`config.mk`:
```
export PLATFORM = ihp-sg13g2
export DESIGN_NAME = fifo_uart_tx
export DESIGN_NICKNAME = d
export VERILOG_FILES = /design/src/rtl/console_mux_pkg.sv /design/src/rtl/uart_baud_gen.sv /design/src/rtl/fifo_uart_tx.sv
export SDC_FILE = /design/constraint.sdc
export NUM_CORES = 1
export LEC_CHECK = 0
export BUFFER_PORTS_ARGS = -buffer_cell sg13g2_buf_1
export CELL_PAD_IN_SITES_DETAIL_PLACEMENT = 1
export CELL_PAD_IN_SITES_GLOBAL_PLACEMENT = 2
export CORE_MARGIN = 20
export CORE_UTILIZATION = 35
export CTS_CLUSTER_DIAMETER = 30
export DETAILED_ROUTE_END_ITERATION = 7
export GPL_TIMING_DRIVEN = 0
export PLACE_DENSITY_LB_ADDON = 0.1
export REMOVE_ABC_BUFFERS = 1
export SYNTH_ARGS = -nofsm -noshare
export SYNTH_HDL_FRONTEND = slang
export SYNTH_SLANG_ARGS = --single-unit
```
`constraint.sdc`:
```
create_clock -name clk -period 1.3 [get_ports clk]
set_clock_uncertainty 0.1 [all_clocks]
set_input_delay 0.195 -clock clk [delete_from_list [all_inputs] [get_ports clk]]
set_output_delay 0.195 -clock clk [all_outputs]
set_load 0.02 [all_outputs]
```
`src/rtl/console_mux_pkg.sv`:
```
// Shared types and defaults for the console mux UART drain path.
package console_mux_pkg;

    typedef enum logic [2:0] {
        IDLE,
        QUAL,
        START,
        DATA,
        STOP
    } tx_state_t;

    localparam int   DEF_CLKS_PER_BIT = 104;
    localparam int   DEF_DATA_BITS    = 8;
    localparam logic UART_IDLE        = 1'b1;

endpackage

```
`src/rtl/uart_baud_gen.sv`:
```
// Bit-period counter: counts 0..CLKS_PER_BIT-1 and flags the last cycle of each bit.
module uart_baud_gen #(
    parameter  int CLKS_PER_BIT = 104,
    localparam int CNT_W        = (CLKS_PER_BIT > 1) ? $clog2(CLKS_PER_BIT) : 1
) (
    input  logic             clk,
    input  logic             rst,
    input  logic             clear,
    output logic [CNT_W-1:0] count,
    output logic             tick
);

    assign tick = (count == CNT_W'(CLKS_PER_BIT - 1));

    always_ff @(posedge clk) begin
        if (rst || clear || tick) begin
            count <= '0;
        end else begin
            count <= count + 1'b1;
        end
    end

endmodule

```
`src/rtl/fifo_uart_tx.sv`:
```
// Pops bytes from the mux output FIFO and serializes each as 8N1 on tx.
//  state | meaning
//  IDLE  | line idle, waiting for fifo_empty to drop
//  QUAL  | second non-empty cycle; head data now valid, latch and pop
//  START | start bit (tx=0), pop strobe on its first cycle
//  DATA  | data bits LSB first
//  STOP  | stop bit (tx=1), frame_done on its last cycle
module fifo_uart_tx
    import console_mux_pkg::*;
#(
    parameter int CLKS_PER_BIT = DEF_CLKS_PER_BIT,
    parameter int DATA_BITS    = DEF_DATA_BITS
) (
    input  logic                 clk,
    input  logic                 rst,
    input  logic [DATA_BITS-1:0] fifo_data,
    input  logic                 fifo_empty,
    output logic                 fifo_pop,
    output logic                 tx,
    output logic                 busy,
    output logic                 frame_done
);

    localparam int CNT_W = (CLKS_PER_BIT > 1) ? $clog2(CLKS_PER_BIT) : 1;
    localparam int IDX_W = (DATA_BITS > 1) ? $clog2(DATA_BITS) : 1;

    tx_state_t            state, state_d;
    logic [DATA_BITS-1:0] shift_q, shift_d;
    logic [IDX_W-1:0]     bit_idx, bit_idx_d;
    logic                 pop_d, tx_d, busy_d, done_d;
    logic                 baud_clear, baud_tick;
    logic [CNT_W-1:0]     baud_cnt;

    // Holding the counter clear until START begins aligns bit boundaries to the start edge.
    assign baud_clear = (state == IDLE) || (state == QUAL);

    uart_baud_gen #(
        .CLKS_PER_BIT(CLKS_PER_BIT)
    ) u_baud (
        .clk  (clk),
        .rst  (rst),
        .clear(baud_clear),
        .count(baud_cnt),
        .tick (baud_tick)
    );

    always_ff @(posedge clk) begin
        if (rst) begin
            state      <= IDLE;
            shift_q    <= '0;
            bit_idx    <= '0;
            fifo_pop   <= 1'b0;
            tx         <= UART_IDLE;
            busy       <= 1'b0;
            frame_done <= 1'b0;
        end else begin
            state      <= state_d;
            shift_q    <= shift_d;
            bit_idx    <= bit_idx_d;
            fifo_pop   <= pop_d;
            tx         <= tx_d;
            busy       <= busy_d;
            frame_done <= done_d;
        end
    end

    always_comb begin
        state_d   = state;
        shift_d   = shift_q;
        bit_idx_d = bit_idx;
        pop_d     = 1'b0;
        case (state)
            IDLE: begin
                if (!fifo_empty) state_d = QUAL;
            end
            QUAL: begin
                if (fifo_empty) begin
                    state_d = IDLE;
                end else begin
                    shift_d   = fifo_data;
                    bit_idx_d = '0;
                    pop_d     = 1'b1;
                    state_d   = START;
                end
            end
            START: begin
                if (baud_tick) state_d = DATA;
            end
            DATA: begin
                if (baud_tick) begin
                    shift_d = shift_q >> 1;
                    if (bit_idx == IDX_W'(DATA_BITS - 1)) begin
                        bit_idx_d = '0;
                        state_d   = STOP;
                    end else begin
                        bit_idx_d = bit_idx + 1'b1;
                    end
                end
            end
            STOP: begin
                if (baud_tick) state_d = IDLE;
            end
            default: state_d = IDLE;
        endcase

        // Outputs are registered, so they are derived from the state being entered.
        if (state_d == START) begin
            tx_d = 1'b0;
        end else if (state_d == DATA) begin
            tx_d = shift_d[0];
        end else begin
            tx_d = UART_IDLE;
        end
        busy_d = (state_d != IDLE);
        done_d = (state == STOP) && (baud_cnt == CNT_W'(CLKS_PER_BIT - 2));
    end

endmodule

```
==> results of run 1 <==
## power by group
| part | switching (mW) | total (mW) | internal, mW |
|---|---|---|---|
| Combinational | 0.0474 | 0.0737 | 0.0264 |
| Clock | 0.176 | 0.326 | 0.149 |
| Sequential | 0.00716 | 1.07 | 1.06 |
## cells in the mapped netlist
library cell | n | area [um^2]
dfrbpq_1 | 25 | 1220
a22oi_1 | 8 | 86.8
and2_1 | 1 | 9.07
nor2b_2 | 1 | 12.7
a21oi_1 | 11 | 99.8
o21ai_1 | 7 | 63.5
a21oi_2 | 1 | 14.5
or3_1 | 3 | 38.1
buf_4 | 1 | 14.5
nand4_1 | 2 | 21.8
or3_2 | 1 | 14.5
nand3_1 | 5 | 45.4
mux2_2 | 1 | 20.0
buf_1 | 4 | 29.0
nor3_1 | 4 | 36.3
and3_1 | 1 | 12.7
xor2_1 | 4 | 58.1
nor4_1 | 2 | 21.8
or2_1 | 1 | 9.07
nand2b_1 | 5 | 45.4
inv_1 | 5 | 27.2
xnor2_1 | 2 | 29.0
nor4_2 | 1 | 21.8
tiehi | 1 | 7.26
nor2b_1 | 3 | 27.2
nor2_2 | 2 | 21.8
nand3b_1 | 3 | 38.1
nand2_1 | 10 | 72.6
a21o_1 | 1 | 12.7
nor2_1 | 15 | 109
## cells in the final DEF, fill, tap and decap left out, drive strengths merged, types with 3 or more instances in the layout
| cell | count |
|---|---|
| nor2 | 17 |
| buf | 41 |
| nor3 | 4 |
| a21oi | 12 |
| inv | 8 |
| dfrbpq | 25 |
| nand2b | 5 |
| tiehi | 25 |
| xor2 | 4 |
| or3 | 4 |
| nor4 | 3 |
| nor2b | 4 |
| o21ai | 7 |
| a22oi | 8 |
| nand2 | 10 |
| nand3 | 5 |
| nand3b | 3 |
## how the worst max path moves through the flow
stage                     cells past startpoint  slack [ns]                  startpoint                      end
after floorplan                               5        -0.1         state[1]$_SDFF_PP0_  bit_idx[2]$_SDFFE_PP0P_
after global placement                        5       -0.51         state[1]$_SDFF_PP0_  bit_idx[2]$_SDFFE_PP0P_
after detailed placement                      7       -0.33         state[1]$_SDFF_PP0_  bit_idx[2]$_SDFFE_PP0P_
after CTS                                     8      0.0005  u_baud.count[2]$_SDFF_PP0_  bit_idx[2]$_SDFFE_PP0P_
after global routing                          7       -0.07         state[2]$_SDFF_PP0_            tx$_SDFF_PP1_
final                                         7      -0.005         state[2]$_SDFF_PP0_            tx$_SDFF_PP1_
## per-layer routing
metal / track usage [%] / vias to the layer above
Metal1: - / 574
Metal2: 9.82 / 457
Metal3: 6.20 / 5
Metal4: 0 / 0
Metal5: 0 / -
## worst reg2reg max path: stages (launching register included)
cell and delay [ns]:
dfrbpq_2 0.21, nand3b_1 0.20, nor4_2 0.21, buf_4 0.15, buf_1 0.08, nand3b_1 0.08
o21ai_1 0.07, a22oi_1 0.09
## kinds of logic (layout without fill, tap and decap cells)
group	after synthesis	after routing	share of synthesized area, %
simple gates	60	60	24.8
xor+xnor	6	6	3.88
mux	1	1	0.889
flops	25	25	54.6
compound gates	28	28	12.4
other cells	1	25	0.323
buf+inv	10	49	3.15
## stage by stage
| step | setup WS (ns) | util [%] |
|---|---|---|
| after global placement | -0.514 | 41.1 |
| final | -0.00541 | 46.1 |
| after global routing | -0.0711 | 46.1 |
| after floorplan | -0.0953 | - |
| after CTS | 0.000466 | 44.6 |
| after detailed placement | -0.335 | 42.1 |
## state kept, by name (all words and copies together), names as in the netlist
register      count
frame_done        1
state             3
u_baud.count      7
fifo_pop          1
bit_idx           3
shift_q           8
tx                1
busy              1
## what timing repair did
item | in CTS | in global routing
hold buffers | 0 | 0
setup buffers | 4 | 10
pin swaps | 3 | 5
gates resized for setup | 10 | 4
endpoints found under the setup margin | 12 | 12
## area by class of cell
cell class,instances,area share (%)
clock buffer,5,2.62
clock inverter,3,0.589
inverter,5,0.981
multi-input combinational,95,34.4
sequential,25,44.5
tie,25,6.54
timing repair buffer,36,10.3
==> impl_metrics.yaml, run 1 <==
cts:
  cts_tree: "built"
  insertion_delay_ns: 0.19
  clkSinkCount: 25
  h-tree-depth: 2
  cts.clk_slew.worst_paths_ns: 0.05
  clockBufferDepth: 2
  cts_made_buffers: 5
  cts_root_buf: "buf_4"
placed_design:
  place_area_um2: 2530
  dp.cells: 172
  dp_hpwl_mm: 2.92
  io_buffer_count: 14
  gp_congestion: 0.483
floorplanning:
  floorplan.die_area_um2: 14400
  rows: 20
  fp.coreArea_um2: 6020
  fp.dieH_um: 120
  tap_cells: 0
  die_w_um: 120
  start_util_pct: 37.3
  ios: 15
timing:
  tns_ns: -0.00541
  hold_slack_ns: 0.0840
  fin_crit_sh_pct: 100
  drv_fanout: 0
  hold_violations: 0
  worst_pin_slew_ns: 0.192
  slew_violations: 0
  relSlewSlack_pct: 92.4
  finalSetupViolations: 1
  min_period_ns: 1.31
  layout_setup_ws_ns: -0.00541
  fmax_mhz: 766
critical_path:
  reg2reg_slack_ns: -0.005
  cp_cell_sequence: "nand3b_1 > nor4_2 > buf_4 > buf_1 > nand3b_1 > o21ai_1 > a22oi_1"
  path_class: "reg2reg"
  max_stage_delay_ns: 0.21
  r2r_start: "state[2]$_SDFF_PP0_"
  arrival_ns: 1.28
  cp_num_buf_inv: 2
  timing.rr.end: "tx$_SDFF_PP1_"
  end_kind: "register"
  cp_max_fo: 6
  cp.required_ns: 1.27
  crit_family: "simple AND/OR/NAND/NOR gates"
  cpMostUsedCell: "nand3b_1"
  cp-start-kind: "register"
  reg2reg_depth: 7
  crit_slowest_cell: "dfrbpq_2"
worst_hold_path:
  hold_path_class: "in2reg"
  hold_path_depth: 3
  min_to: "shift_q[7]$_SDFFE_PP0P_"
  hp-start: "fifo_data[7]"
route:
  wl_metal4_um: 49
  drt_iter0_drc: 38
  vias_per_cell: 5.34
  first_pass_iters: 4
  dr.max_layer_used: "Metal4"
  drt-total-wl_mm: 4.05
  wl_metal2_mm: 2.30
  drcViolationCount: 0
  ant_nets: 0
  wl_per_cell_um: 20.9
  vias: 1036
  dr_wl_metal3_mm: 1.70
power:
  p_leak_nw: 192
  ir_drop_mv: 7.23
  cellPowerDensity_nw_per_um2: 529
  p_total_mw: 1.47
run:
  maxCapViolations: 0
synthesis:
  yosysWarnings: 1
  ys_seq_elements: 25
  ys_seq_area_share_pct: 54.6
  syn_area_um2: 2240
  avgSynthCellArea_um2: 17.1
  synthCells: 131
  synth.distinct_cells: 30
final_layout:
  fin_area_um2: 2770
  stdcell_count: 194
  drive_gt1_share_pct: 12.9
  multi_input_area_um2: 954
  area_delta_synth_final_pct: 23.6
  n_antenna_cell: 0
  fillCellCount: 437
  nets: 204
  ff_latch_area_um2: 1240
run_status:
  status: "complete, but fails checks"
  violations: "negative setup slack"
global_route:
  grt_usage_pct: 3.89
  grt_max_degree: 9
  grt_pass1_wl_mm: 6.13
  antenna_found_initial: 0
  overflow: 0
  grt_pass1_vias: 1061
(Power assumes the default switching activity.)
==> run 2: changes to the inputs <==
Settings changed: ABC_AREA from default to 1, CORE_UTILIZATION 35 to 34.
==> run 2 against run 1 <==
The run now ends clean. Synthesized cell count grew 7.6%. Worst hold slack gained 0.016 ns. Setup slack gained 0.14 ns. Final cell count shrank 2.1%. Critical endpoint is now shift_q[6]$_SDFFE_PP0P_. Largest power group unchanged.
==> impl_metrics.yaml, run 2 <==
synthesis:
  avgSynthCellArea_um2: 15.6
  yosysTopAreaCell: "dfrbpq_1"
  synth-main-ff-cell: "dfrbpq_1"
  synthTopCellsByCount: "25 x dfrbpq_1, 25 x nand2_1, 17 x nor2_1, 14 x a21oi_1, 12 x inv_1"
  yosys-top-cells-area: "dfrbpq_1 56%, nand2_1 8.2%, a21oi_1 5.8%"
  synth_compound_area_share_pct: 9.63
  yosysWarnings: 1
  syn_area_um2: 2200
  synth_top_area_share_pct: 55.7
  synth_xor_area_share_pct: 0
  synth_comb_area_leader: "simple AND/OR/NAND/NOR gates"
  ys_seq_area_share_pct: 55.7
  synth_simple_gate_area_share_pct: 29.5
  ys_seq_elements: 25
  synth.area.mux_share_pct: 0
  synthCells: 141
  synth.distinct_cells: 23
floorplanning:
  tap_cells: 0
  rows: 20
  fp.coreArea_um2: 6060
  ios: 15
  floorplan.die_area_um2: 14500
  start_util_pct: 36.3
  die_w_um: 120
  fp.dieH_um: 120
route:
  dr_wl_metal3_mm: 1.72
  wl_per_cell_um: 19.5
  vias: 1004
  first_pass_iters: 4
  ant_nets: 0
  drcViolationCount: 0
  wl_metal2_mm: 1.94
  drt-total-wl_mm: 3.71
  dr.max_layer_used: "Metal4"
  drt_iter0_drc: 34
  vias_per_cell: 5.28
  wl_metal4_um: 55
placed_design:
  dp_slack_ns: -0.0705
  gp_congestion: 0.493
  dp.cells: 180
  dp_hpwl_mm: 2.98
  io_buffer_count: 14
cts:
  cts.clk_slew.worst_paths_ns: 0.05
  cts_root_buf: "buf_4"
  insertion_delay_ns: 0.19
  clkSinkCount: 25
  cts_tree: "built"
  ctsHoldBuffers: 0
  h-tree-depth: 2
  cts_made_buffers: 5
  clockBufferDepth: 2
global_route:
  overflow: 0
  grt_pass1_vias: 1099
  grt_usage_pct: 3.95
  grt_max_degree: 9
  grt_pass1_wl_mm: 6.29
  antenna_found_initial: 0
timing:
  slew_violations: 0
  min_period_ns: 1.16
  layout_setup_ws_ns: 0.137
  tns_ns: 0
  fmax_mhz: 860
  worst_pin_slew_ns: 0.309
  finalSetupViolations: 0
  fin_crit_sh_pct: 89.4
  relSlewSlack_pct: 87.7
  drv_fanout: 0
  hold_violations: 0
  hold_slack_ns: 0.100
critical_path:
  reg2reg_slack_ns: 0.14
  cp_max_fo: 7
  cp-start-kind: "register"
  cpMostUsedCell: "nor2_2"
  path_class: "reg2reg"
  crit_slowest_cell: "dfrbpq_1"
  reg2reg_depth: 7
  end_kind: "register"
  r2r_start: "u_baud.count[6]$_SDFF_PP0_"
  arrival_ns: 1.13
  cp_cell_sequence: "nand2_1 > nor2_2 > nand2_2 > nor2_2 > buf_2 > a22oi_1 > a21oi_1"
  timing.rr.end: "shift_q[6]$_SDFFE_PP0P_"
  max_stage_delay_ns: 0.20
  cp.required_ns: 1.26
final_layout:
  regMostFlops: "shift_q"
  n_antenna_cell: 0
  top_regs: "shift_q x8, u_baud.count x7"
  nets: 200
  final_core_util_pct: 43.1
  stdcell_count: 190
  drive_gt1_share_pct: 11.1
  mostFrequentLayoutCells: "25 x nand2_1, 25 x dfrbpq_1, 25 x tiehi"
  area_delta_synth_final_pct: 18.6
  largest_reg_flops: 8
run_status:
  status: "completed"
power:
  combPwrFrac_pct: 4.8
  p_int_mw: 1.23
  ir_drop_mv: 3.96
  p_leak_nw: 203
  power_frac_seq_pct: 73.2
  power.switching_mw: 0.219
  clkPwrFrac_pct: 21.9
  cellPowerDensity_nw_per_um2: 555
  netSwitchingFraction_pct: 15.1
worst_hold_path:
  min_to: "shift_q[7]$_SDFFE_PP0P_"
  hp-start: "fifo_data[7]"
  hold_path_depth: 3
  hold_path_class: "in2reg"
run:
  maxCapViolations: 0
-- run 2: metrics by stage --
stage | cell area [um^2] | power [mW]
floorplan | 2350 | 1.12
global placement | 2450 | 1.14
detailed placement | 2480 | 1.14
CTS | 2590 | 1.46
global route | 2610 | 1.50
finish | 2610 | 1.45
-- run 2: metal layers --
metal   track usage (%)  up-vias
Metal5                0        -
Metal4                0        0
Metal3             6.58       12
Metal2             9.57      435
Metal1                -      557
-- run 2: area by class of cell --
type / count / area (um^2)
inverter: 14 / 83.5
sequential: 25 / 1220
clock inverter: 3 / 16.3
multi-input combinational: 98 / 865
tie: 25 / 181
timing repair buffer: 20 / 167
fill: 454 / 3450
clock buffer: 5 / 72.6
-- run 2: critical path: cells and delay by family (launching register included) --
kind | cells | cell delay [ns]
buf+inv | 1 | 0.15
simple gates | 4 | 0.43
flops | 1 | 0.20
compound gates | 2 | 0.16
-- run 2: worst max-delay path by stage --
stage	slack, ns	to	cells after the start	from
after CTS	0.06	shift_q[7]$_SDFFE_PP0P_	8	state[2]$_SDFF_PP0_
after detailed placement	-0.07	shift_q[7]$_SDFFE_PP0P_	8	state[2]$_SDFF_PP0_
after global placement	-0.01	bit_idx[1]$_SDFFE_PP0P_	7	state[2]$_SDFF_PP0_
final	0.14	shift_q[6]$_SDFFE_PP0P_	7	u_baud.count[6]$_SDFF_PP0_
after floorplan	0.24	bit_idx[1]$_SDFFE_PP0P_	7	state[2]$_SDFF_PP0_
after global routing	-0.002	shift_q[1]$_SDFFE_PP0P_	7	u_baud.count[6]$_SDFF_PP0_
-- run 2: logic make-up (layout without fill, tap and decap cells) --
kind of cell           count (synthesis)  in the layout
AND/OR/NAND/NOR                       76             76
AO/OA/AOI/OAI                         22             22
other                                  1             25
flip-flops                            25             25
buffers and inverters                 17             42
-- run 2: repair_timing --
item	4_1_cts	5_1_grt
pin swaps	2	1
setup endpoints to repair	8	7
gates resized for setup	2	4
setup buffers	2	0
-- run 2: power groups by stage --
stage | registers [mW] | clock network, mW | logic (mW)
final | 1.06 | 0.318 | 0.0702
after global routing | 1.06 | 0.358 | 0.0811
after detailed placement | 1.08 | 0 | 0.0661
after CTS | 1.06 | 0.332 | 0.0679
after floorplan | 1.08 | 0 | 0.0368
after global placement | 1.08 | 0 | 0.0623
==> run 3: changes to the inputs <==
Settings changed: CORE_UTILIZATION 34 to 37, CTS_CLUSTER_DIAMETER 30 to 200.
Clock period 1.3 ns to 1.2 ns, I/O delays scaled along.
==> run 3 against run 2 <==
Die area is 5.5% lower. Final cell count is 5.3% higher. Global-route usage is 0.078 points higher. Sequential share of layout area is 1.6 points lower. Utilization is 6.3 points higher. Fmax is 3.8% higher. Sequential power is 8% higher. Sequential cell count stayed put. Worst hold slack worse by 0.018 ns. Largest cell class unchanged. Largest power group unchanged.
==> impl_metrics.yaml, run 3 (synthesized netlist as in run 2, its figures left out) <==
timing:
  rsz0062_at_grt: "yes"
  relSlewSlack_pct: 88.5
  hold_slack_ns: 0.0826
  fin_crit_sh_pct: 93.4
  slew_violations: 0
  fmax_mhz: 893
  min_period_ns: 1.12
  drv_fanout: 0
  hold_violations: 0
  worst_pin_slew_ns: 0.289
  layout_setup_ws_ns: 0.0796
  finalSetupViolations: 0
cts:
  insertion_delay_ns: 0.19
  cts_root_buf: "buf_4"
  cts_made_buffers: 5
  clkSinkCount: 25
  cts_tree: "built"
  clockBufferDepth: 2
  cts.clk_slew.worst_paths_ns: 0.05
  h-tree-depth: 2
floorplanning:
  ios: 15
  die_w_um: 117
  rows: 19
  tap_cells: 0
  fp.dieH_um: 117
  fp.coreArea_um2: 5520
  start_util_pct: 39.9
  floorplan.die_area_um2: 13700
run_status:
  status: "completed"
final_layout:
  top_regs: "shift_q x8, u_baud.count x7"
  regMostFlops: "shift_q"
  largest_reg_flops: 8
  area_delta_synth_final_pct: 23.7
  drive_gt1_share_pct: 15.0
  mostFrequentLayoutCells: "25 x tiehi, 25 x buf_1, 22 x nand2_1"
  fillCellCount: 410
  nets: 210
  n_antenna_cell: 0
route:
  ant_nets: 0
  vias: 1017
  drt_iter0_drc: 25
  vias_per_cell: 5.09
  wl_metal2_mm: 2.17
  drcViolationCount: 0
  wl_metal4_um: 5
  first_pass_iters: 4
  dr.max_layer_used: "Metal4"
  dr_wl_metal3_mm: 1.60
  drt-total-wl_mm: 3.77
  wl_per_cell_um: 18.9
critical_path:
  crit_slowest_cell: "dfrbpq_2"
  max_stage_delay_ns: 0.21
  path_class: "reg2reg"
  cp.required_ns: 1.18
  cp_max_fo: 8
  cp_cell_sequence: "nor2_2 > inv_1 > nor3_2 > buf_2 > buf_8 > nor2_2 > buf_4 > a22oi_1 > nor2_1"
  end_kind: "register"
  arrival_ns: 1.10
  cpMostUsedCell: "nor2_2"
  cp-start-kind: "register"
global_route:
  grt_pass1_wl_mm: 6.24
  grt_pass1_vias: 1109
  antenna_found_initial: 0
  grt_usage_pct: 4.03
  overflow: 0
  grt_max_degree: 9
placed_design:
  dp_hpwl_mm: 2.91
  gp_congestion: 0.485
  dp_slack_ns: -0.186
  io_buffer_count: 14
power:
  p_leak_nw: 162
  cellPowerDensity_nw_per_um2: 578
  ir_drop_mv: 6.76
worst_hold_path:
  hold_path_class: "in2reg"
run:
  maxCapViolations: 0
[run 3: cell count changes in the layout (fill, tap and decap cells not counted), moves of 2 or more]
cell      previous run  this run
buf_4                5         7
nand2_2              3         6
dfrbpq_1            25        21
buf_1               16        25
nand2_1             25        22
dfrbpq_2             0         4
[run 3: area by class of cell]
cell class,count,area (um^2),share of cell area [%]
clock inverter,3,16.3,0.600
clock buffer,5,72.6,2.67
multi-input combinational,98,884,32.5
sequential,25,1230,45.3
inverter,14,83.5,3.07
tie,25,181,6.67
timing repair buffer,30,252,9.27
[run 3: power by group]
part | internal (mW) | total [mW] | switching (mW)
combinational | 0.0281 | 0.0778 | 0.0497
clock | 0.162 | 0.345 | 0.183
sequential | 1.15 | 1.15 | 0.00532
[run 3: final timing paths]
path                               from                         end  slack (ns)  depth (start not counted)
max reg2reg         state[2]$_SDFF_PP0_     shift_q[7]$_SDFFE_PP0P_        0.08                          9
min                        fifo_data[7]     shift_q[7]$_SDFFE_PP0P_        0.08                          3
max                 state[2]$_SDFF_PP0_     shift_q[7]$_SDFFE_PP0P_        0.08                          9
min reg2reg  u_baud.count[0]$_SDFF_PP0_  u_baud.count[0]$_SDFF_PP0_        0.18                          1
[run 3: per-stage QoR]
stage	util (%)	power (mW)	setup TNS, ns	std cells	area, um^2
3_5_place_dp	45.0	1.24	-1.46	180	2480
6_report	49.3	1.57	0	200	2720
4_1_cts	47.4	1.59	0	190	2610
3_3_place_gp	44.5	1.23	-0.890	176	2450
2_1_floorplan	-	1.21	0	162	2350
5_1_grt	49.3	1.63	-0.105	200	2720
[run 3: worst max-delay path, delay by kind of cell (launching register included)]
| kind | cells | cell delay [ns] |
|---|---|---|
| flops | 1 | 0.21 |
| simple gates | 4 | 0.26 |
| buf+inv | 4 | 0.36 |
| compound gates | 1 | 0.08 |
[run 3: per-layer routing]
layer | up-vias | GRT usage, %
Metal2 | 438 | 10.0
Metal3 | 2 | 6.52
Metal5 | - | 0
Metal1 | 577 | -
Metal4 | 0 | 0
[run 3: timing repair]
action,in CTS,in global routing
resized for setup,7,9
hold buffers,0,0
setup buffers,2,10
pin swaps,2,7
cloned,0,0
endpoints found under the setup margin,9,13
